<file path="src/rtl/cp0_regfile.sv">
// cp0_regfile: coprocessor-0 registers behind the exception detector.
// Holds BadVAddr/Count/Compare/Status/Cause/EPC/PRId and raises the interrupt request.
module cp0_regfile #(
    parameter logic [31:0] PRID_VALUE = 32'h0001_8000,
    parameter bit          COUNT_DIV2 = 1'b1
) (
    input  logic        clk,
    input  logic        rst,
    input  logic [4:0]  raddr,
    output logic [31:0] rdata,
    input  logic        wen,
    input  logic [4:0]  waddr,
    input  logic [31:0] wdata,
    input  logic [5:0]  hw_int,
    input  logic        cp0_exp_en,
    input  logic        cp0_exl_clean,
    input  logic [31:0] cp0_exp_epc,
    input  logic [4:0]  cp0_exp_code,
    input  logic        cp0_exp_bd,
    input  logic [31:0] cp0_exp_bad_vaddr,
    input  logic        cp0_exp_bad_vaddr_wen,
    output logic [31:0] epc_address,
    output logic        status_exl,
    output logic        interrupt_pending,
    output logic        timer_int
);

    logic [31:0] badvaddr_q, badvaddr_d;
    logic [31:0] count_q, count_d;
    logic [31:0] compare_q, compare_d;
    logic [31:0] epc_q, epc_d;
    logic [7:0]  im_q, im_d;
    logic [7:0]  ip_q, ip_d;
    logic [4:0]  code_q, code_d;
    logic        exl_q, exl_d;
    logic        ie_q, ie_d;
    logic        bd_q, bd_d;
    logic        ti_q, ti_d;
    logic        tog_q, tog_d;

    logic        wr_count, wr_cmp, wr_status, wr_cause, wr_epc;
    logic        cnt_inc, first_exc;
    logic [31:0] count_nxt;
    logic [31:0] status_w, cause_w;

    assign wr_count  = wen && (waddr == 5'd9);
    assign wr_cmp    = wen && (waddr == 5'd11);
    assign wr_status = wen && (waddr == 5'd12);
    assign wr_cause  = wen && (waddr == 5'd13);
    assign wr_epc    = wen && (waddr == 5'd14);

    assign cnt_inc   = COUNT_DIV2 ? tog_q : 1'b1;
    assign count_nxt = count_q + 32'd1;
    // EPC and BD are only captured for the outermost exception
    assign first_exc = cp0_exp_en && !exl_q;

    always_comb begin
        badvaddr_d = badvaddr_q;
        count_d    = count_q;
        compare_d  = compare_q;
        epc_d      = epc_q;
        im_d       = im_q;
        ip_d       = ip_q;
        code_d     = code_q;
        exl_d      = exl_q;
        ie_d       = ie_q;
        bd_d       = bd_q;
        ti_d       = ti_q;
        tog_d      = wr_count ? 1'b0 : ~tog_q;

        if (wr_count)
            count_d = wdata;
        else if (cnt_inc)
            count_d = count_nxt;

        if (wr_cmp)
            compare_d = wdata;

        // a Compare write clears TI even when a match lands on the same edge
        if (wr_cmp)
            ti_d = 1'b0;
        else if (!wr_count && cnt_inc && (count_nxt == compare_q))
            ti_d = 1'b1;

        if (wr_status) begin
            im_d  = wdata[15:8];
            ie_d  = wdata[0];
            exl_d = wdata[1];
        end

        ip_d[1:0] = wr_cause ? wdata[9:8] : ip_q[1:0];
        ip_d[6:2] = hw_int[4:0];
        ip_d[7]   = hw_int[5] | ti_q;

        if (wr_epc)
            epc_d = wdata;

        if (cp0_exp_en) begin
            exl_d  = 1'b1;
            code_d = cp0_exp_code;
            if (cp0_exp_bad_vaddr_wen)
                badvaddr_d = cp0_exp_bad_vaddr;
            if (first_exc) begin
                epc_d = cp0_exp_epc;
                bd_d  = cp0_exp_bd;
            end
        end else if (cp0_exl_clean) begin
            exl_d = 1'b0;
        end
    end

    always_ff @(posedge clk or negedge rst) begin
        if (!rst) begin
            badvaddr_q <= '0;
            count_q    <= '0;
            compare_q  <= '0;
            epc_q      <= '0;
            im_q       <= '0;
            ip_q       <= '0;
            code_q     <= '0;
            exl_q      <= 1'b0;
            ie_q       <= 1'b0;
            bd_q       <= 1'b0;
            ti_q       <= 1'b0;
            tog_q      <= 1'b0;
        end else begin
            badvaddr_q <= badvaddr_d;
            count_q    <= count_d;
            compare_q  <= compare_d;
            epc_q      <= epc_d;
            im_q       <= im_d;
            ip_q       <= ip_d;
            code_q     <= code_d;
            exl_q      <= exl_d;
            ie_q       <= ie_d;
            bd_q       <= bd_d;
            ti_q       <= ti_d;
            tog_q      <= tog_d;
        end
    end

    assign status_w = {9'd0, 1'b1, 6'd0, im_q, 6'd0, exl_q, ie_q};
    assign cause_w  = {bd_q, ti_q, 14'd0, ip_q, 1'b0, code_q, 2'b00};

    always_comb begin
        rdata = '0;
        case (raddr)
            5'd8:    rdata = badvaddr_q;
            5'd9:    rdata = count_q;
            5'd11:   rdata = compare_q;
            5'd12:   rdata = status_w;
            5'd13:   rdata = cause_w;
            5'd14:   rdata = epc_q;
            5'd15:   rdata = PRID_VALUE;
            default: rdata = '0;
        endcase
    end

    assign epc_address       = epc_q;
    assign status_exl        = exl_q;
    assign timer_int         = ti_q;
    assign interrupt_pending = ie_q && !exl_q && |(ip_q & im_q);

endmodule

</file>
<file path="config.mk">
export PLATFORM = ihp-sg13g2
export DESIGN_NAME = cp0_regfile
export DESIGN_NICKNAME = d
export VERILOG_FILES = /design/src/rtl/cp0_regfile.sv
export SDC_FILE = /design/constraint.sdc
export NUM_CORES = 1
export LEC_CHECK = 0
export BUFFER_PORTS_ARGS = -buffer_cell sg13g2_buf_4
export CORE_ASPECT_RATIO = 1.1
export CORE_MARGIN = 30
export CORE_UTILIZATION = 30
export DETAILED_ROUTE_END_ITERATION = 12
export SETUP_SLACK_MARGIN = 0.1
export SYNTH_ARGS = -nofsm -noshare
export SYNTH_HDL_FRONTEND = slang
export SYNTH_SLANG_ARGS = --single-unit
</file>
<file path="constraint.sdc">
create_clock -name clk -period 3.9 [get_ports clk]
set_input_delay 0.39 -clock clk [delete_from_list [all_inputs] [get_ports clk]]
set_output_delay 0.39 -clock clk [all_outputs]
set_load 0.02 [all_outputs]
</file>
==> run summary, run 1 <==
outcome: complete, but fails checks
failing checks: fanout limit
number of DRC markers in iteration 0: 361
post-synthesis sequential area ratio: 0.471
number of remaining DRC errors: 0
synth-to-layout area growth: 24.5%
count of input and output buffers: 190
Levels on crit path: 9
cell family with most CP delay: simple AND/OR/NAND/NOR gates
clock buffer depth: 3
Initial Util: 0.301
Crit path buffers/inverters: 4
worst r2r path cells: 9
GPL Wtd Cong: 0.560
fillers: 3319
arrival time at the worst endpoint: 2100 ps
dominant synthesized flop cell: dfrbpq_1
first-pass GRT wire length: 62300 um
critical path peak fanout: 8
syn_nets: 1035
ranking of synthesized cells by area: dfrbpq_1 47%, mux2_1 12%, a21oi_1 4.1%
share of the synthesized area in the top cell type: 0.471
slowest cell on the critical path: nor2b_1
die area: 84700 um2
cell taking the most area after synthesis: dfrbpq_1
vias after detailed routing: 7351
RSZ-0062 raised after global routing: false
dpl hpwl: 36100 um
#FFs+latches synth: 154
die height: 302 um
hold depth: 1
initial antenna violation count: 0
Worst-Skew Late Latency: 380 ps
final hold violation count: 0
Reg clk slew, reported paths: 20 ps
Total Wirelength: 43600 um
Crit. End Element: output pin
CP required: 3510 ps
Post-CTS Setup Bufs: 0
routed length per instance: 37.5 um
H-tree lvl count: 5
Setup violations, final: 0
TritonCTS clock tree: built
total congestion overflow: 0
total power: 0.00531 W
Setup Skew: 12.5 ps
share of layout cells above drive strength 1: 0.210
routed vias/inst: 6.32
Setup crit start kind: input pin
drt first pass iters: 4
clock tree sinks: 154
worst min path class: in2reg
cts hold-fix bufs: 0
Min Clock Period, post-route: 2490 ps
maximum number of pins on one net before global-route repair: 17
Least-Margin Pin Slew: 535 ps
Mapped Avg Cell Area: 17.6 um2
Synth Instances: 911
die width: 280 um
Max Fclk: 401 MHz
DP Worst Slack: 1430 ps
Pwr Density: 266 nW/um2
Pins Over Slew Limit: 0
core box area: 53200 um2
Fin Setup TNS: 0 ps
Num CTS Buffers: 49
post-route ant nets: 0
Synth cell types: 31
io pins: 191
final core utilization: 0.375
Max Cap Viol: 0
Ys Warns: 1
worst-path cell chain: buf_4 -> nor2b_1 -> nand2_1 -> nor2b_1 -> buf_1 -> buf_1 -> nand2_1 -> o21ai_1 -> buf_4
period utilisation layout: 0.639
min setup slack post-route: 1410 ps
tap cells: 0
VDD IR max: 0.00386 V
post-synth design cell area: 16000 um2
row count: 64
nets: 1283
max incr delay on CP: 420 ps
vias in the first global route: 7709
kind of critical path: in2out
Rel. slew slack: 0.787
CTS resizes: 0
max-fanout violation count: 1
Pleak: 2220 nW
Global Route Usage Sum: 0.0674
number of antenna diodes: 0
root buf cell: buf_8
[per-stage QoR]
step	std cells	hold WS, ps	instance area [um2]
2_1_floorplan	911	297	16000
3_3_place_gp	1108	309	18400
3_5_place_dp	1108	312	18400
4_1_cts	1163	66.7	19900
5_1_grt	1163	61.1	19900
6_report	1163	105	19900
[metal layers]
layer   global-route usage  up-vias  routed length (um)
Metal1                   -     3817                   -
Metal4             0.00113        0                 908
Metal5                   0        -                   0
Metal3               0.107      132               19300
Metal2               0.168     3402               23400
[cells in the final DEF (no fill, tap or decap), drive strengths merged, types with 8 or more instances in the layout]
cell type	instances
inv	17
dfrbpq	154
o21ai	58
nand2b	13
nand3	47
mux2	109
nor2b	50
nor3	14
xor2	37
or2	8
nand2	78
buf	329
nor2	46
a22oi	60
xnor2	23
nor4	8
nand4	12
a21oi	72
[final timing paths]
check | slack [ps] | endpoint | start
max reg2reg | 1620 | count_q[31] | count_q[0]
min | 110 | ip_q[3] | hw_int[1]
max in group asynchronous | 2670 | compare_q[30] | rst
max | 1410 | rdata[29] | raddr[3]
min reg2reg | 320 | badvaddr_q[3] | badvaddr_q[3]
min in group asynchronous | 230 | epc_address[14] | rst
[final cells by class]
type | count | area (um2) | share of cell area
clock inverters | 6 | 32.7 | 0.00164
inverters | 11 | 59.9 | 0.00300
multi-input cells | 663 | 7380 | 0.370
repair buffers | 280 | 3410 | 0.171
clock buffers | 49 | 1500 | 0.0754
flip-flops and latches | 154 | 7540 | 0.378
[report_power, final]
| group | switching, W | internal, W |
|---|---|---|
| Combinational | 0.000367 | 0.000465 |
| Clock | 0.000559 | 0.00122 |
| Sequential | 0.000205 | 0.00249 |
[cells by family (layout without fill, tap and decap cells)]
kind of cell	Yosys count	count (layout)	synth area share
muxes	109	109	0.124
and+or+nand+nor	298	298	0.164
buffers and inverters	94	346	0.0677
DFF	154	154	0.471
AOI/OAI and AO/OA	196	196	0.119
xor gates and xnor gates	60	60	0.0544
[Yosys cell counts (all sizes together), types with 8 or more instances]
cell type and instances:
dfrbpq 154, mux2 109, buf 83, nand2 78, a21oi 72, a22oi 60, o21ai 58, nor2b 50
nand3 47, nor2 46, xor2 37, xnor2 23, nor3 14, nand2b 13, nand4 12, inv 11
nor4 8, or2 8
[state kept, by name, summed over array words and instances (netlist names), 5 cells and up]
signal       cells
epc_address     32
code_q           5
compare_q       32
badvaddr_q      32
count_q         32
ip_q             8
im_q             8
No activity file was read; power rests on OpenSTA's default activity.
==> run 2: changes to the inputs <==
- ABC_AREA: default -> 1
- clock period: 3.9 -> 2.6 ns (I/O delays scaled with it)
==> run 2 against run 1 <==
The flow still finishes with violations (fanout limit). Sequential power is 54% higher. Sequential share of layout area is 0.18 points higher. Worst hold slack worse by 53 ps. Die area is 6.4% lower. Clock power is 49% higher. Power is 52% higher. Flip-flop and latch count stayed put.
==> run summary, run 2 <==
outcome: complete, but fails checks (unchanged)
failing checks: fanout limit (unchanged)
vias in the first global route: 8148 (was 7709)
number of antenna diodes: 0 (unchanged)
Pwr Density: 408 nW/um2 (was 266 nW/um2)
RSZ-0062 raised after global routing: true (was false)
die width: 271 um (was 280 um)
fin area: 19900 um2 (about the same)
vias after detailed routing: 7836 (was 7351)
FF/Latch Area: 7550 um2 (was 7540 um2)
Synth top cells by count: 201 x nand2_1, 154 x dfrbpq_1, 108 x nand3_1, 76 x a22oi_1, 66 x inv_1 (was 154 x dfrbpq_1, 109 x mux2_1, 78 x nand2_1, 72 x a21oi_1, 60 x a22oi_1)
io pins: 191 (unchanged)
Max Cap Viol: 0 (unchanged)
DP Area: 17800 um2 (was 18400 um2)
share of layout cells above drive strength 1: 0.234 (was 0.210)
GPL Wtd Cong: 0.554 (was 0.560)
worst min path class: in2reg (unchanged)
share of the synthesized area in the top cell type: 0.512 (was 0.471)
Ys Warns: 1 (unchanged)
Least-Margin Pin Slew: 452 ps (was 535 ps)
tap cells: 0 (unchanged)
hold depth: 2 (was 1)
arrival time at the worst endpoint: 2800 ps (was 2100 ps)
count of input and output buffers: 190 (unchanged)
most common cell in the netlist: nand2_1 (was dfrbpq_1)
Crit. End Element: register (was output pin)
Fin Setup TNS: 0 ps (unchanged)
DP Worst Slack: -41.4 ps (was 1430 ps)
die height: 292 um (was 302 um)
worst r2r path cells: 20 (was 9)
most frequent cells in the layout: 193 x nand2_1, 192 x buf_4, 151 x dfrbpq_1, 131 x buf_1, 108 x nand3_1 (was 190 x buf_4, 154 x dfrbpq_1, 109 x mux2_1, 90 x buf_1, 78 x nand2_1)
number of remaining DRC errors: 0 (unchanged)
ranking of synthesized cells by area: dfrbpq_1 51%, nand2_1 9.9%, nand3_1 6.7% (was dfrbpq_1 47%, mux2_1 12%, a21oi_1 4.1%)
Pleak: 1940 nW (was 2220 nW)
clock tree sinks: 154 (unchanged)
first-pass GRT wire length: 64000 um (was 62300 um)
Total Wirelength: 44200 um (was 43600 um)
Min Clock Period, post-route: 2550 ps
maximum number of pins on one net before global-route repair: 17 (unchanged)
dpl hpwl: 36100 um (about the same)
clock buffer depth: 3 (unchanged)
Min-Delay Endpoint: ip_q[7] (was ip_q[3])
core box area: 48600 um2 (was 53200 um2)
period utilisation layout: 0.979
Setup violations, final: 0 (unchanged)
synth-to-layout area growth: 34.8% (was 24.5%)
Mapped Avg Cell Area: 15.9 um2 (was 17.6 um2)
Rel. slew slack: 0.820 (was 0.787)
Worst-Skew Late Latency: 370 ps (was 380 ps)
row count: 61 (was 64)
#FFs+latches synth: 154 (unchanged)
post-route ant nets: 0 (unchanged)
min setup slack post-route: 53.3 ps (was 1410 ps)
total congestion overflow: 0 (unchanged)
die area: 79300 um2 (was 84700 um2)
critical path peak fanout: 3 (was 8)
Synth cell types: 26 (was 31)
VDD IR max: 0.0133 V (was 0.00386 V)
number of DRC markers in iteration 0: 453 (was 361)
root buf cell: buf_8 (unchanged)
final hold violation count: 0 (unchanged)
cell taking the most area after synthesis: dfrbpq_1 (unchanged)
post-synth design cell area: 14700 um2 (was 16000 um2)
FF-to-FF End: timer_int (was count_q[31])
routed vias/inst: 6.19 (was 6.32)
Num CTS Buffers: 49 (unchanged)
worst r2r src: count_q[0] (unchanged)
Pins Over Slew Limit: 0 (unchanged)
Synth Instances: 926 (was 911)
dominant synthesized flop cell: dfrbpq_1 (unchanged)
most common cell after layout, fill and taps aside: nand2_1 (was buf_4)
syn_nets: 1050 (was 1035)
fillers: 3018 (was 3319)
Setup Skew: 5.63 ps (was 12.5 ps)
kind of critical path: reg2reg (was in2out)
H-tree lvl count: 5 (unchanged)
routed length per instance: 34.9 um (was 37.5 um)
CP required: 2850 ps (was 3510 ps)
TritonCTS clock tree: built (unchanged)
max-fanout violation count: 1 (unchanged)
R2R setup slack: 50 ps (was 1620 ps)
nets: 1386 (was 1283)
initial antenna violation count: 0 (unchanged)
Initial Util: 0.303 (was 0.301)
total power: 0.00809 W (was 0.00531 W)
Hold Path Origin: hw_int[5] (was hw_int[1])
drt first pass iters: 4 (unchanged)
Setup crit start kind: register (was input pin)
Reg clk slew, reported paths: 30 ps (was 20 ps)
area of the multi-input gates: 6430 um2 (was 7380 um2)
Global Route Usage Sum: 0.0727 (was 0.0674)
post-synthesis sequential area ratio: 0.512 (was 0.471)
Max Fclk: 393 MHz
## run 2: changes by cell type in the layout (fill, tap and decap cells not counted), sizes merged, moves of 32 or more
cell | before | now
nand2 | 78 | 207
mux2 | 109 | 47
nand3 | 47 | 108
buf | 329 | 389
inv | 17 | 72
a21oi | 72 | 20
nor2b | 50 | 6
xor2 | 37 | 5
## run 2: cell families (layout without fill, tap and decap cells)
| kind of cell | after synthesis | after routing | synth area share |
|---|---|---|---|
| AND/OR/NAND/NOR | 405 | 405 | 0.228 |
| AO/OA/AOI/OAI | 154 | 154 | 0.106 |
| flip-flops | 154 | 154 | 0.512 |
| buffers and inverters | 126 | 466 | 0.0565 |
| multiplexers | 47 | 47 | 0.0579 |
| XOR/XNOR | 40 | 40 | 0.0394 |
## run 2: how the worst max path moves through the flow
stage,from,end,slack (ps),cells after the start
6_report,count_q[0],timer_int,50,20
5_1_grt,count_q[1],timer_int,-210,21
4_1_cts,count_q[1],timer_int,70,20
3_5_place_dp,count_q[3],timer_int,-40,20
3_3_place_gp,count_q[2],timer_int,70,18
2_1_floorplan,count_q[0],timer_int,90,19
## run 2: power breakdown
group	total, W	internal, W	switching (W)
Combinational	0.00129	0.000614	0.000679
Sequential	0.00415	0.00383	0.000317
Clock	0.00266	0.00183	0.000824
Total	0.00809	0.00627	0.00182
## run 2: critical path, cell delays in order (launching register included)
cell and delay, ps:
dfrbpq_2 200, nand3_1 130, nor3_2 130, nand4_1 160, buf_2 120, nor3_2 90
nand4_1 160, buf_1 110, buf_1 80, xnor2_1 140, xor2_1 160, nand3_1 140
nor3_2 100, nand3_1 130, nor3_2 110, nand3_1 120, nor3_2 100, nand2_1 90
nor2_2 70, nand2_2 50, a21oi_2 50
## run 2: timing repair
action                                 4_1_cts  5_1_grt
cloned                                       0        0
setup buffers                               22       19
pin swaps                                   19       24
resized for setup                            8       18
hold buffers                                 5        0
setup endpoints to repair                    1        8
endpoints found under the hold margin        5        0
## run 2: final cells by class
class                   instances  share of cell area
repair buffers                345               0.200
flip-flops and latches        154               0.380
multi-input cells             646               0.324
clock buffers                  49              0.0757
clock inverters                 6             0.00164
inverters                      66              0.0184
## run 2: metal layers
layer	vias to the layer above	share of wire	global-route usage	wire length [um]
Metal5	-	0	0	0
Metal4	2	0.030	0	1340
Metal3	193	0.46	0.120	20200
Metal2	3679	0.51	0.176	22600
Metal1	3962	-	-	-
## run 2: metrics by stage
step                      hold slack, ps  cells  utilization
final                               52.1   1266        0.409
after detailed placement             296   1165        0.367
after global routing                16.3   1266        0.409
after floorplan                      268    926            -
after global placement               280   1165        0.367
after CTS                           30.0   1247        0.404
==> run 3: changes to the inputs <==
- MAX_ROUTING_LAYER: default -> Metal4
==> run 3 against run 2 <==
The run still ends with fanout limit unresolved. Final cell count unchanged. Clock skew is essentially flat. Die area unchanged. Critical path depth did not move. Worst setup slack lost 24 ps. Sequential share of layout area did not move. Cell area did not move. Register-to-register slack worse by 20 ps. Critical endpoint unchanged. Largest cell class unchanged.
==> run summary, run 3 (synthesis gave the netlist of run 2 again) <==
Worst Hold Slack: 53.9 ps (was 52.1 ps)
Hold Path Origin: hw_int[5] (unchanged)
H-tree lvl count: 5 (unchanged)
GPL Wtd Cong: 0.691 (was 0.554)
vias in the first global route: 8216 (was 8148)
critical path peak fanout: 3 (unchanged)
first-pass GRT wire length: 64000 um (about the same)
Global Route Usage Sum: 0.100 (was 0.0727)
routed vias/inst: 6.24 (was 6.19)
fin area: 19900 um2 (unchanged)
Min Clock Period, post-route: 2570 ps (was 2550 ps)
die area: 79300 um2 (unchanged)
RSZ-0062 raised after global routing: true (unchanged)
final core utilization: 0.409 (unchanged)
Metal4 routed wirelength: 1160 um (was 1340 um)
vias after detailed routing: 7899 (was 7836)
Setup Skew: 5.77 ps (was 5.63 ps)
Metal3 wire len: 20300 um (was 20200 um)
nets: 1386 (unchanged)
clock buffer depth: 3 (unchanged)
most frequent cells in the layout: 193 x nand2_1, 192 x buf_4, 151 x dfrbpq_1, 131 x buf_1, 108 x nand3_1 (unchanged)
row count: 61 (unchanged)
root buf cell: buf_8 (unchanged)
routed length per instance: 34.9 um (about the same)
Rel. slew slack: 0.814 (was 0.820)
total congestion overflow: 0 (unchanged)
min setup slack post-route: 29.2 ps (was 53.3 ps)
dpl hpwl: 36100 um (unchanged)
post-route ant nets: 0 (unchanged)
die width: 271 um (unchanged)
Worst-Skew Late Latency: 370 ps (about the same)
worst-path cell chain: nand3_1 -> nor3_2 -> nand4_1 -> buf_2 -> nor3_2 -> nand4_1 -> buf_1 -> buf_1 -> xnor2_1 -> xor2_1 -> nand3_1 -> nor3_2 -> nand3_1 -> nor3_2 -> nand3_1 -> nor3_2 -> nand2_1 -> nor2_2 -> nand2_2 -> a21oi_2 (unchanged)
outcome: complete, but fails checks (unchanged)
Crit path buffers/inverters: 3 (unchanged)
count of input and output buffers: 190 (unchanged)
TritonCTS clock tree: built (unchanged)
worst r2r src: count_q[0] (unchanged)
synth-to-layout area growth: 34.8% (unchanged)
die height: 292 um (unchanged)
Max Fclk: 389 MHz (was 393 MHz)
max-fanout violation count: 1 (unchanged)
clock tree sinks: 154 (unchanged)
share of layout cells above drive strength 1: 0.234 (unchanged)
DP Worst Slack: -41.4 ps (unchanged)
Setup violations, final: 0 (unchanged)
most common cell after layout, fill and taps aside: nand2_1 (unchanged)
CP Launch Point: count_q[0] (unchanged)
worst min path class: in2reg (unchanged)
slowest cell on the critical path: dfrbpq_2 (unchanged)
io pins: 191 (unchanged)
Least-Margin Pin Slew: 467 ps (was 452 ps)
Crit. End Element: register (unchanged)
CP required: 2850 ps (about the same)
max incr delay on CP: 200 ps (about the same)
Setup crit start kind: register (unchanged)
arrival time at the worst endpoint: 2820 ps (was 2800 ps)
DP Area: 17800 um2 (unchanged)
initial antenna violation count: 0 (unchanged)
core box area: 48600 um2 (unchanged)
kind of critical path: reg2reg (unchanged)
Pleak: 1940 nW (unchanged)
period utilisation layout: 0.989 (was 0.979)
final hold violation count: 0 (unchanged)
failing checks: fanout limit (unchanged)
Initial Util: 0.303 (unchanged)
critical path's most frequent cell: nor3_2 (unchanged)
maximum number of pins on one net before global-route repair: 17 (unchanged)
Pins Over Slew Limit: 0 (unchanged)
number of remaining DRC errors: 0 (unchanged)
drt first pass iters: 4 (unchanged)
Reg clk slew, reported paths: 30 ps (about the same)
Num CTS Buffers: 49 (unchanged)
Pwr Density: 408 nW/um2 (about the same)
number of antenna diodes: 0 (unchanged)
VDD IR max: 0.0133 V (about the same)
Max Cap Viol: 0 (unchanged)
cell family with most CP delay: simple AND/OR/NAND/NOR gates (unchanged)
number of DRC markers in iteration 0: 410 (was 453)
Metal2 Wirelength: 22800 um (was 22600 um)
tap cells: 0 (unchanged)
Total Wirelength: 44200 um (about the same)
run 3: cell counts in the layout (fill, tap and decap cells not counted):
No cell type changed its count.
run 3: worst paths after layout:
| path | to | slack, ps | depth (start not counted) |
|---|---|---|---|
| worst min register to register | im_q[3] | 300 | 2 |
| min in group asynchronous | count_q[25] | 250 | 2 |
| worst min-delay path | ip_q[7] | 50 | 2 |
| max in group asynchronous | badvaddr_q[17] | 1760 | 4 |
| worst max-delay path | timer_int | 30 | 20 |
| worst max register to register | timer_int | 30 | 20 |
run 3: what timing repair did:
action,CTS,global route
hold buffers,5,0
endpoints found under the hold margin,5,0
setup buffers,22,19
endpoints found under the setup margin,1,8
gates resized for setup,8,18
pin swaps,19,24
run 3: final cells by class:
class                   instances  area (um2)
clock buffers                  49        1500
clock inverters                 6        32.7
fillers                      3018       28700
inverters                      66         365
multi-input cells             646        6430
flip-flops and latches        154        7550
repair buffers                345        3970
run 3: where the power goes:
part           internal [W]  switching (W)
registers           0.00383       0.000320
logic              0.000614       0.000680
clock network       0.00183       0.000827
total               0.00627        0.00183
run 3: stage by stage:
stage / power [W] / cells / setup TNS, ps
6_report: 0.00810 / 1266 / 0
5_1_grt: 0.00839 / 1266 / -271
4_1_cts: 0.00808 / 1247 / 0
3_5_place_dp: 0.00540 / 1165 / -41.4
3_3_place_gp: 0.00537 / 1165 / 0
2_1_floorplan: 0.00484 / 926 / 0
run 3: routing by layer:
metal / up-vias / GRT usage / part of all wire
Metal5: - / - / 0
Metal4: 0 / 0 / 0.026
Metal3: 190 / 0.120 / 0.46
Metal2: 3744 / 0.176 / 0.52
Metal1: 3965 / - / -
